$ cat src/rtl/mux_rr_arbiter.sv
// Round-robin arbiter steering four requesters onto a shared 4:1 mux with registered outputs.
// Optional forced rotation after MAX_HOLD cycles: define MUX_ARB_TIMEOUT_EN.
module mux_rr_arbiter #(
   parameter int MAX_HOLD = 4,
   parameter int DW       = 2
) (
   input  logic          clk,
   input  logic          rst_n,
   input  logic [3:0]    req,
   input  logic [DW-1:0] in_a,
   input  logic [DW-1:0] in_b,
   input  logic [DW-1:0] in_c,
   input  logic [DW-1:0] in_d,
   output logic [1:0]    sel,
   output logic [3:0]    grant,
   output logic [DW-1:0] out_x,
   output logic          out_vld
);

   typedef enum logic {IDLE = 1'b0, GRANT = 1'b1} state_t;

   state_t        state;
   logic [1:0]    last_ptr;
   logic [DW-1:0] words [4];
   logic [1:0]    pick_last;
   logic [1:0]    pick_sel;
   logic          others;

   if (MAX_HOLD < 1 || MAX_HOLD > 255) begin : g_max_hold_range
      $error("MAX_HOLD must be within 1..255");
   end

   assign words[0] = in_a;
   assign words[1] = in_b;
   assign words[2] = in_c;
   assign words[3] = in_d;

   // First requester found scanning ptr+1 .. ptr+4 (mod 4).
   function automatic logic [1:0] pick(input logic [3:0] r, input logic [1:0] ptr);
      logic [1:0] idx;
      logic [1:0] win;
      logic       found;
      win   = ptr;
      found = 1'b0;
      for (int k = 1; k <= 4; k++) begin
         idx = ptr + 2'(k);
         if (!found && r[idx]) begin
            win   = idx;
            found = 1'b1;
         end
      end
      return win;
   endfunction

   assign pick_last = pick(req, last_ptr);
   assign pick_sel  = pick(req, sel);
   assign others    = |(req & ~(4'b0001 << sel));

`ifdef MUX_ARB_TIMEOUT_EN
   localparam logic [7:0] HOLD_TOP = 8'(MAX_HOLD - 1);
   logic [7:0] hold_cnt;
`endif

   always_ff @(posedge clk) begin
      if (!rst_n) begin
         state    <= IDLE;
         grant    <= '0;
         sel      <= '0;
         out_x    <= '0;
         out_vld  <= 1'b0;
         last_ptr <= 2'd3;
`ifdef MUX_ARB_TIMEOUT_EN
         hold_cnt <= '0;
`endif
      end else begin
         out_vld <= (state == GRANT) && req[sel];
         // Only an owner's word is captured, so out_x holds while idle.
         if (state == GRANT) begin
            out_x <= words[sel];
         end

         if (state == IDLE) begin
            if (|req) begin
               state <= GRANT;
               sel   <= pick_last;
               grant <= 4'b0001 << pick_last;
`ifdef MUX_ARB_TIMEOUT_EN
               hold_cnt <= '0;
`endif
            end
         end else begin
            if (!req[sel]) begin
               // Release: req[sel] is low, so the pointer scan skips the old owner.
               last_ptr <= sel;
               if (|req) begin
                  sel   <= pick_sel;
                  grant <= 4'b0001 << pick_sel;
`ifdef MUX_ARB_TIMEOUT_EN
                  hold_cnt <= '0;
`endif
               end else begin
                  state <= IDLE;
                  grant <= '0;
               end
            end
`ifdef MUX_ARB_TIMEOUT_EN
            else if (hold_cnt == HOLD_TOP && others) begin
               last_ptr <= sel;
               sel      <= pick_sel;
               grant    <= 4'b0001 << pick_sel;
               hold_cnt <= '0;
            end else if (hold_cnt != HOLD_TOP) begin
               hold_cnt <= hold_cnt + 8'd1;
            end
`endif
         end
      end
   end

endmodule

$ cat config.mk
export PLATFORM = ihp-sg13g2
export DESIGN_NAME = mux_rr_arbiter
export DESIGN_NICKNAME = d
export VERILOG_FILES = /design/src/rtl/mux_rr_arbiter.sv
export SDC_FILE = /design/constraint.sdc
export NUM_CORES = 1
export LEC_CHECK = 0
export CORE_AREA = 25 25 88 91
export DETAILED_ROUTE_END_ITERATION = 10
export DIE_AREA = 0 0 113 116
export DONT_BUFFER_PORTS = 1
export HOLD_SLACK_MARGIN = 0.05
export SETUP_SLACK_MARGIN = 0.1
export SLEW_MARGIN = 20
export SYNTH_ARGS = -nofsm -noshare
export SYNTH_HDL_FRONTEND = slang
export SYNTH_SLANG_ARGS = --single-unit
$ cat constraint.sdc
create_clock -name clk -period 2.8 [get_ports clk]
set_input_delay 0.28 -clock clk [delete_from_list [all_inputs] [get_ports clk]]
set_output_delay 0.28 -clock clk [all_outputs]
set_load 0.02 [all_outputs]
==> results.sh, run 1 <==
export IMPL_synth_distinct_cells=26
export IMPL_cpLargestDelayFamily="buffers and inverters"
export IMPL_synth_xor_area_share_pct=0
export IMPL_synth_simple_area_share_pct=25.5
export IMPL_regToRegStartpoint="sel[0]"
export IMPL_ant_nets=0
export IMPL_syn_area_um2=1540
export IMPL_port_buffer_count=0
export IMPL_worst_slew_pin_slew_ns=0.303
export IMPL_crit_chain="buf_1 -> nand2_1 -> and3_1 -> mux2_1 -> o21ai_1"
export IMPL_ir_drop_uv=1860
export IMPL_synth_compound_area_share_pct=19.4
export IMPL_numCtsBuffers=3
export IMPL_hp_start="rst_n"
export IMPL_fmax_mhz=872
export IMPL_startpoint="sel[0]"
export IMPL_grt_pass1_wl_um=4890
export IMPL_post_cts_resized=0
export IMPL_fin_worst_skew_ns=0.00715
export IMPL_htreeDepth=1
export IMPL_vias=725
export IMPL_wl_per_cell_um=29.4
export IMPL_synthFlopType="dfrbpq_1"
export IMPL_setup_slack_ns=1.65
export IMPL_critical_path_buf_inv_count=1
export IMPL_grt_ovfl_total=0
export IMPL_syn2layout_area_growth_pct=3.19
export IMPL_pre_cts_ws_ns=1.67
export IMPL_fin_crit_sh_pct=41.0
export IMPL_finalHoldViolCount=0
export IMPL_fin_area_um2=1590
export IMPL_die_area_um2=13100
export IMPL_setup_tns_ns=0
export IMPL_vias_per_cell=6.71
export IMPL_p_leak_uw=0.157
export IMPL_drv_fanout=0
export IMPL_synth_area_leaders="dfrbpq_1 (38%), mux4_1 (7.4%), o21ai_1 (6.5%)"
export IMPL_slew_violations=0
export IMPL_ctsHoldBuffers=0
export IMPL_run_status="finished, final reports clean"
export IMPL_synth_most_common_cell="dfrbpq_1"
export IMPL_antenna_found_initial=0
export IMPL_core_area_um2=4010
export IMPL_synth_top_area_share_pct=38.3
export IMPL_yosys_area_top_type="dfrbpq_1"
export IMPL_period_minus_slack_ns=1.15
export IMPL_grt_max_degree=14
export IMPL_synth_mux_area_share_pct=11.0
export IMPL_relSlewSlack_pct=87.9
export IMPL_io_pins=23
export IMPL_clkPwrFrac_pct=13.3
export IMPL_synth_comb_area_leader="simple AND/OR/NAND/NOR gates"
export IMPL_p_int_uw=322
export IMPL_grt_pass1_vias=726
export IMPL_die_x_um=113
export IMPL_path_max_fanout=8
export IMPL_drive_above_1_share_pct=6.48
export IMPL_wl_um=3170
export IMPL_dieHeight_um=116
export IMPL_cp_start_kind="register"
export IMPL_gr_usage_all_layers_pct=3.38
export IMPL_p_seq_share_pct=64.9
export IMPL_synth_commonest_cells="dfrbpq_1 (12), o21ai_1 (11), a21oi_1 (10)"
export IMPL_critical_path_slowest_cell="buf_1"
export IMPL_p_per_area_nw_per_um2=268
export IMPL_start_util_pct=38.3
export IMPL_hold_slack_ns=0.174
export IMPL_cts_setup_buffers=0
export IMPL_rsz0062_at_grt="no"
export IMPL_max_cap_violations=0
export IMPL_antenna_cells=0
export IMPL_drc_errors=0
export IMPL_layout_nets=124
export IMPL_cts_root_buffer="buf_2"
export IMPL_hp_class="in2reg"
export IMPL_switchingPower_uw=103
export IMPL_cts_tree="built"
export IMPL_critical_path_class="reg2reg"
export IMPL_cts_sinks=12
export IMPL_gp_congestion=0.539
export IMPL_clkLatencyLatePin_ns=0.17
export IMPL_swShare_pct=24.2
export IMPL_critPathRequiredTime_ns=2.85
export IMPL_netlist_instances=96
export IMPL_syn_avg_cell_area_um2=16.0
export IMPL_taps=0
export IMPL_first_pass_iters=4
export IMPL_end_kind="register"
export IMPL_critPathMaxStageDelay_ns=0.29
export IMPL_dpl_cell_area_um2=1560
export IMPL_yosysSeqAreaShare_pct=38.3
export IMPL_hpwl_um=2540
export IMPL_drtIter0Drc=46
export IMPL_p_comb_share_pct=21.8
export IMPL_finalPower_uw=426
export IMPL_finalSetupViolCount=0
export IMPL_rows=17
export IMPL_clock_path_buffers=2
export IMPL_ys_ff_latch=12
export IMPL_path_clk_slew_ns=0.07
export IMPL_yosysWarnings=1
export IMPL_arrival_ns=1.20
-- worst reg2reg max path: stages (launching register included) --
cell,delay (ns)
dfrbpq_1,0.25
buf_1,0.29
nand2_1,0.13
and3_1,0.14
mux2_1,0.13
o21ai_1,0.09
-- path summary, 6_finish.rpt --
path / to / slack [ns] / depth (start not counted)
worst min-delay path: last_ptr[0] / 0.17 / 1
worst max-delay path: sel[0] / 1.65 / 5
worst min register to register: grant[0] / 0.41 / 2
worst max register to register: sel[0] / 1.65 / 5
-- metrics by stage --
step / std cells / util [%]
floorplan: 107 / -
CTS: 108 / 39.5
global placement: 105 / 38.9
finish: 108 / 39.5
global route: 108 / 39.5
detailed placement: 105 / 38.9
-- cell type report --
type                            count  area [um2]
Tie cell                           12        87.1
Timing Repair Buffer                2        14.5
Sequential cell                    12         588
Multi-Input combinational cell     77         858
Inverter                            2        10.9
Clock buffer                        3        27.2
Fill cell                         256        2420
-- per-layer routing --
layer	track usage, %	wire (um)
Metal4	0	57
Metal3	5.24	1470
Metal5	0	0
Metal2	8.61	1650
-- registers in the layout, summed over array words and instances, names as in the netlist --
signal	flops
grant	4
last_ptr	2
out_x	2
sel	2
out_vld	1
state	1
-- power groups by stage --
stage                     logic, uW  clock network [uW]  registers [uW]
after floorplan                88.3                   0             275
after global placement         89.6                   0             280
after detailed placement       91.9                   0             282
after CTS                      92.7                58.5             277
after global routing            102                65.7             278
final                          93.0                56.6             276
-- kinds of logic after synthesis --
group / after synthesis
AND/OR/NAND/NOR: 41
AO/OA/AOI/OAI: 30
flip-flops: 12
multiplexers: 6
buffers and inverters: 6
other: 1
-- placed cells by master, fill, tap and decap left out --
cell      count
nor4_2        1
and3_1        3
dfrbpq_1     12
or2_1         2
nor2_2        1
nand2b_1      6
nand3_1       3
inv_1         2
tiehi        12
nor2b_1       6
mux4_1        3
and2_1        3
nand3b_1      2
or3_1         1
nor3_1        2
a21o_1        3
o21ai_1      11
and2_2        1
nor2_1        6
buf_2         3
buf_1         2
a21oi_2       1
a22oi_1       5
nand2_1       4
mux2_1        3
a21oi_1      10
Note: power is estimated with default switching activity, not from simulation.
==> inputs of run 2 (changes only) <==
Clock period 2.8 ns to 1.1 ns, I/O delays scaled along.
==> results.sh, run 2 (synthesis gave the netlist of run 1 again) <==
export IMPL_pre_cts_ws_ns=0.0748
export IMPL_r2r_end="grant[2]"
export IMPL_drv_fanout=0
export IMPL_io_pins=23
export IMPL_regMostFlops="grant"
export IMPL_fillers=257
export IMPL_die_x_um=113
export IMPL_vias=722
export IMPL_drtIter0Drc=27
export IMPL_critPathRequiredTime_ns=1.15
export IMPL_drc_errors=0
export IMPL_cts_sinks=12
export IMPL_hp_start="req[2]"
export IMPL_p_seq_share_pct=62.7
export IMPL_path_clk_slew_ns=0.07
export IMPL_reg2reg_slack_ns=0.12
export IMPL_run_status="finished, final reports clean"
export IMPL_path_max_fanout=8
export IMPL_first_pass_iters=4
export IMPL_ant_nets=0
export IMPL_utilization_pct=42.6
export IMPL_period_minus_slack_ns=0.976
export IMPL_dp_cells=110
export IMPL_rsz0062_at_grt="yes"
export IMPL_drive_above_1_share_pct=12.5
export IMPL_port_buffer_count=0
export IMPL_gr_usage_all_layers_pct=3.23
export IMPL_core_area_um2=4010
export IMPL_grt_pass1_vias=710
export IMPL_cts_root_buffer="buf_2"
export IMPL_taps=0
export IMPL_ir_drop_uv=1360
export IMPL_grt_pass1_wl_um=4590
export IMPL_reg2regPathDepth=5
export IMPL_finalHoldViolCount=0
export IMPL_largest_reg_flops=4
export IMPL_p_comb_share_pct=24.0
export IMPL_wl_um=3110
export IMPL_worst_slew_pin_slew_ns=0.284
export IMPL_setup_slack_ns=0.124
export IMPL_clkPwrFrac_pct=13.4
export IMPL_grt_max_degree=14
export IMPL_clock_path_buffers=2
export IMPL_rows=17
export IMPL_die_area_um2=13100
export IMPL_finalSetupViolCount=0
export IMPL_fin_crit_sh_pct=88.7
export IMPL_antenna_cells=0
export IMPL_hold_path_endpoint="state"
export IMPL_holdPathStages=2
export IMPL_hp_class="in2reg"
export IMPL_max_cap_violations=0
export IMPL_vias_per_cell=6.02
export IMPL_p_per_area_nw_per_um2=656
export IMPL_p_int_uw=855
export IMPL_final_common_cell="tiehi"
export IMPL_numCtsBuffers=3
export IMPL_relSlewSlack_pct=88.7
export IMPL_fin_cells=120
export IMPL_cp_start_kind="register"
export IMPL_slew_violations=0
export IMPL_setup_tns_ns=0
export IMPL_syn2layout_area_growth_pct=11.2
export IMPL_fin_worst_skew_ns=0.000338
export IMPL_hpwl_um=2460
export IMPL_fmax_mhz=1020
export IMPL_regToRegStartpoint="sel[0]"
export IMPL_most_common_layout_cells="tiehi (12), o21ai_1 (11), buf_1 (10)"
export IMPL_clkLatencyLatePin_ns=0.16
export IMPL_cts_tree="built"
export IMPL_p_leak_uw=0.149
export IMPL_dieHeight_um=116
export IMPL_grt_ovfl_total=0
export IMPL_start_util_pct=38.3
export IMPL_critical_path_class="reg2reg"
export IMPL_wl_per_cell_um=25.9
export IMPL_arrival_ns=1.02
export IMPL_swShare_pct=23.8
export IMPL_switchingPower_uw=267
export IMPL_htreeDepth=1
export IMPL_antenna_found_initial=0
export IMPL_layout_nets=135
export IMPL_gp_congestion=0.535
export IMPL_end_kind="register"
-- run 2: changes by cell type in the layout (fill, tap and decap cells not counted) --
cell / delta
a21oi_1: -2
buf_4: +1
dlygate4sd3_1: +1
buf_2: +2
buf_1: +8
dfrbpq_1: -3
dfrbpq_2: +3
a21oi_2: +2
-- run 2: what timing repair did --
item,CTS,global route
pin swaps,0,4
endpoints found under the hold margin,12,0
setup buffers,2,1
endpoints found under the setup margin,5,6
resized for setup,0,6
hold buffers,1,0
-- run 2: worst max-delay path, cell delays in order (launching register included) --
cell	delay [ns]
dfrbpq_2	0.23
mux4_1	0.23
and2_2	0.10
a21oi_2	0.14
o21ai_1	0.09
a21oi_1	0.07
-- run 2: final cells by class --
cell class,count,area [um2],area share [%]
Tie cell,12,87.1,5.10
Timing Repair Buffer,13,114,6.69
Clock buffer,4,34.5,2.02
Sequential cell,12,593,34.7
Inverter,2,10.9,0.637
Multi-Input combinational cell,77,869,50.8
-- run 2: worst max-delay path by stage --
stage,startpoint,endpoint,cells past startpoint
6_report,sel[0],grant[2],5
5_1_grt,sel[0],grant[1],6
4_1_cts,last_ptr[1],sel[1],5
3_5_place_dp,sel[0],grant[1],6
3_3_place_gp,sel[0],grant[2],5
2_1_floorplan,sel[0],grant[0],6
-- run 2: layer usage --
layer / vias up / global-route usage [%] / wire length, um
Metal1: 394 / - / -
Metal4: 0 / 0 / 61
Metal5: - / 0 / 0
Metal3: 13 / 5.29 / 1410
Metal2: 315 / 7.84 / 1640
-- run 2: metrics by stage --
step	hold WS [ns]	power (uW)	instance area, um2
finish	0.101	1120	1710
CTS	0.0908	1120	1670
global route	0.103	1180	1710
global placement	0.195	955	1600
detailed placement	0.190	961	1600
floorplan	0.197	927	1620
-- run 2: power by group through the flow --
stage / logic (uW) / clock network (uW) / registers (uW)
floorplan: 225 / 0 / 702
global placement: 237 / 0 / 718
detailed placement: 241 / 0 / 719
CTS: 259 / 160 / 702
global route: 297 / 177 / 708
finish: 269 / 150 / 703
==> inputs of run 3 (changes only) <==
Settings changed: CORE_AREA 25 25 88 91 to 18 18 81 84, DIE_AREA 0 0 113 116 to 0 0 99 102.
==> results.sh, run 3 (synthesis gave the netlist of run 1 again) <==
export IMPL_cp_start_kind="register"
export IMPL_grt_pass1_wl_um=4510
export IMPL_setup_slack_ns=0.0926
export IMPL_fin_worst_skew_ns=0.00485
export IMPL_crit_chain="mux4_1 -> and2_2 -> a21oi_2 -> o21ai_1 -> a21oi_1"
export IMPL_drive_above_1_share_pct=9.17
export IMPL_metal4_length_um=45
export IMPL_gr_usage_all_layers_pct=4.06
export IMPL_cts_sinks=12
export IMPL_relSlewSlack_pct=89.8
export IMPL_wl_metal2_um=1450
export IMPL_grt_ovfl_total=0
export IMPL_multi_input_area_um2=864
export IMPL_cts_tree="built"
export IMPL_ff_latch_area_um2=591
export IMPL_holdPathStages=1
export IMPL_gp_congestion=0.484
export IMPL_htreeDepth=1
export IMPL_start_util_pct=38.3
export IMPL_cts_root_buffer="buf_2"
export IMPL_startpoint="sel[0]"
export IMPL_drv_fanout=0
export IMPL_vias_per_cell=6.00
export IMPL_clock_path_buffers=2
export IMPL_reg2reg_slack_ns=0.09
export IMPL_vias=720
export IMPL_layout_nets=135
export IMPL_fin_crit_sh_pct=91.6
export IMPL_grt_pass1_vias=746
export IMPL_clkLatencyLatePin_ns=0.17
export IMPL_ctsHoldBuffers=1
export IMPL_drc_errors=0
export IMPL_critical_path_slowest_cell="mux4_1"
export IMPL_end_kind="register"
export IMPL_critPathRequiredTime_ns=1.14
export IMPL_hp_class="in2reg"
export IMPL_fillers=257
export IMPL_pre_cts_ws_ns=0.0479
export IMPL_finalSetupViolCount=0
export IMPL_max_cap_violations=0
export IMPL_slew_violations=0
export IMPL_regMostFlops="grant"
export IMPL_antenna_cells=0
export IMPL_dieHeight_um=102
export IMPL_setup_tns_ns=0
export IMPL_grt_max_degree=14
export IMPL_period_minus_slack_ns=1.01
export IMPL_largest_reg_flops=4
export IMPL_hold_path_endpoint="last_ptr[0]"
export IMPL_p_per_area_nw_per_um2=657
export IMPL_most_common_layout_cells="buf_1 (12), tiehi (12), o21ai_1 (11)"
export IMPL_port_buffer_count=0
export IMPL_ant_nets=0
export IMPL_run_status="finished, final reports clean"
export IMPL_reg2regPathDepth=5
export IMPL_hp_start="rst_n"
export IMPL_critical_path_class="reg2reg"
export IMPL_worst_slew_pin_slew_ns=0.256
export IMPL_p_leak_uw=0.150
export IMPL_dp_cells=109
export IMPL_r2r_end="grant[0]"
export IMPL_path_max_fanout=8
export IMPL_critPathMaxStageDelay_ns=0.24
export IMPL_fin_cells=120
export IMPL_path_clk_slew_ns=0.07
export IMPL_regToRegStartpoint="sel[0]"
export IMPL_io_pins=23
export IMPL_numCtsBuffers=3
export IMPL_wl_um=2820
export IMPL_die_area_um2=10100
export IMPL_drtIter0Drc=93
export IMPL_die_x_um=99
export IMPL_ir_drop_uv=1520
export IMPL_syn2layout_area_growth_pct=10.2
export IMPL_dr_wl_metal3_um=1330
export IMPL_wl_per_cell_um=23.5
export IMPL_finalHoldViolCount=0
export IMPL_rsz0062_at_grt="yes"
export IMPL_antenna_found_initial=0
export IMPL_taps=0
export IMPL_core_area_um2=4010
export IMPL_rows=17
export IMPL_arrival_ns=1.05
export IMPL_first_pass_iters=4
export IMPL_utilization_pct=42.2
export IMPL_hpwl_um=2340
export IMPL_hold_slack_ns=0.00638
export IMPL_fmax_mhz=993
[run 3: cell types whose count changed in the layout (fill, tap and decap cells not counted)]
cell      change
buf_1         +2
a21oi_2       -1
dfrbpq_1      +1
a21oi_1       +1
buf_2         -1
dfrbpq_2      -1
buf_4         -1
[run 3: metal layers]
metal   vias up  global-route usage, %  share of wire [%]
Metal1      392                      -                  -
Metal2      319                   10.4                 51
Metal3        9                   6.24                 47
Metal4        0                      0                1.6
Metal5        -                      0                  0
[run 3: how the worst max path moves through the flow]
stage          cells past startpoint  endpoint
6_report                           5  grant[0]
5_1_grt                            5  grant[0]
4_1_cts                            5  grant[0]
3_5_place_dp                       5  grant[0]
3_3_place_gp                       5  grant[2]
2_1_floorplan                      6  grant[0]
[run 3: layout make-up]
cell class / instances / share of cell area, %
clock buffers: 4 / 2.04
tie cells: 12 / 5.14
flip-flops and latches: 12 / 34.9
repair buffers: 13 / 6.22
inverters: 2 / 0.643
multi-input cells: 77 / 51.0
[run 3: repair_timing]
item | in CTS | in global routing
gates resized for setup | 0 | 2
hold endpoints to repair | 12 | 11
setup buffers | 4 | 2
endpoints found under the setup margin | 6 | 8
pin swaps | 0 | 6
[run 3: worst max-delay path, delay by kind of cell (launching register included)]
| family | cells | cell delay (ns) |
|---|---|---|
| flip-flops | 1 | 0.23 |
| AO/OA/AOI/OAI | 3 | 0.30 |
| AND/OR/NAND/NOR | 1 | 0.10 |
| multiplexers | 1 | 0.24 |
[run 3: power breakdown]
group | total, uW | internal, uW | switching (uW)
clock | 151 | 64.7 | 86.4
combinational | 260 | 136 | 124
sequential | 701 | 650 | 51.3
[run 3: through the flow]
step           power (uW)  area [um2]
2_1_floorplan         927        1620
3_3_place_gp          949        1590
3_5_place_dp          956        1590
4_1_cts              1110        1670
5_1_grt              1170        1690
6_report             1110        1690
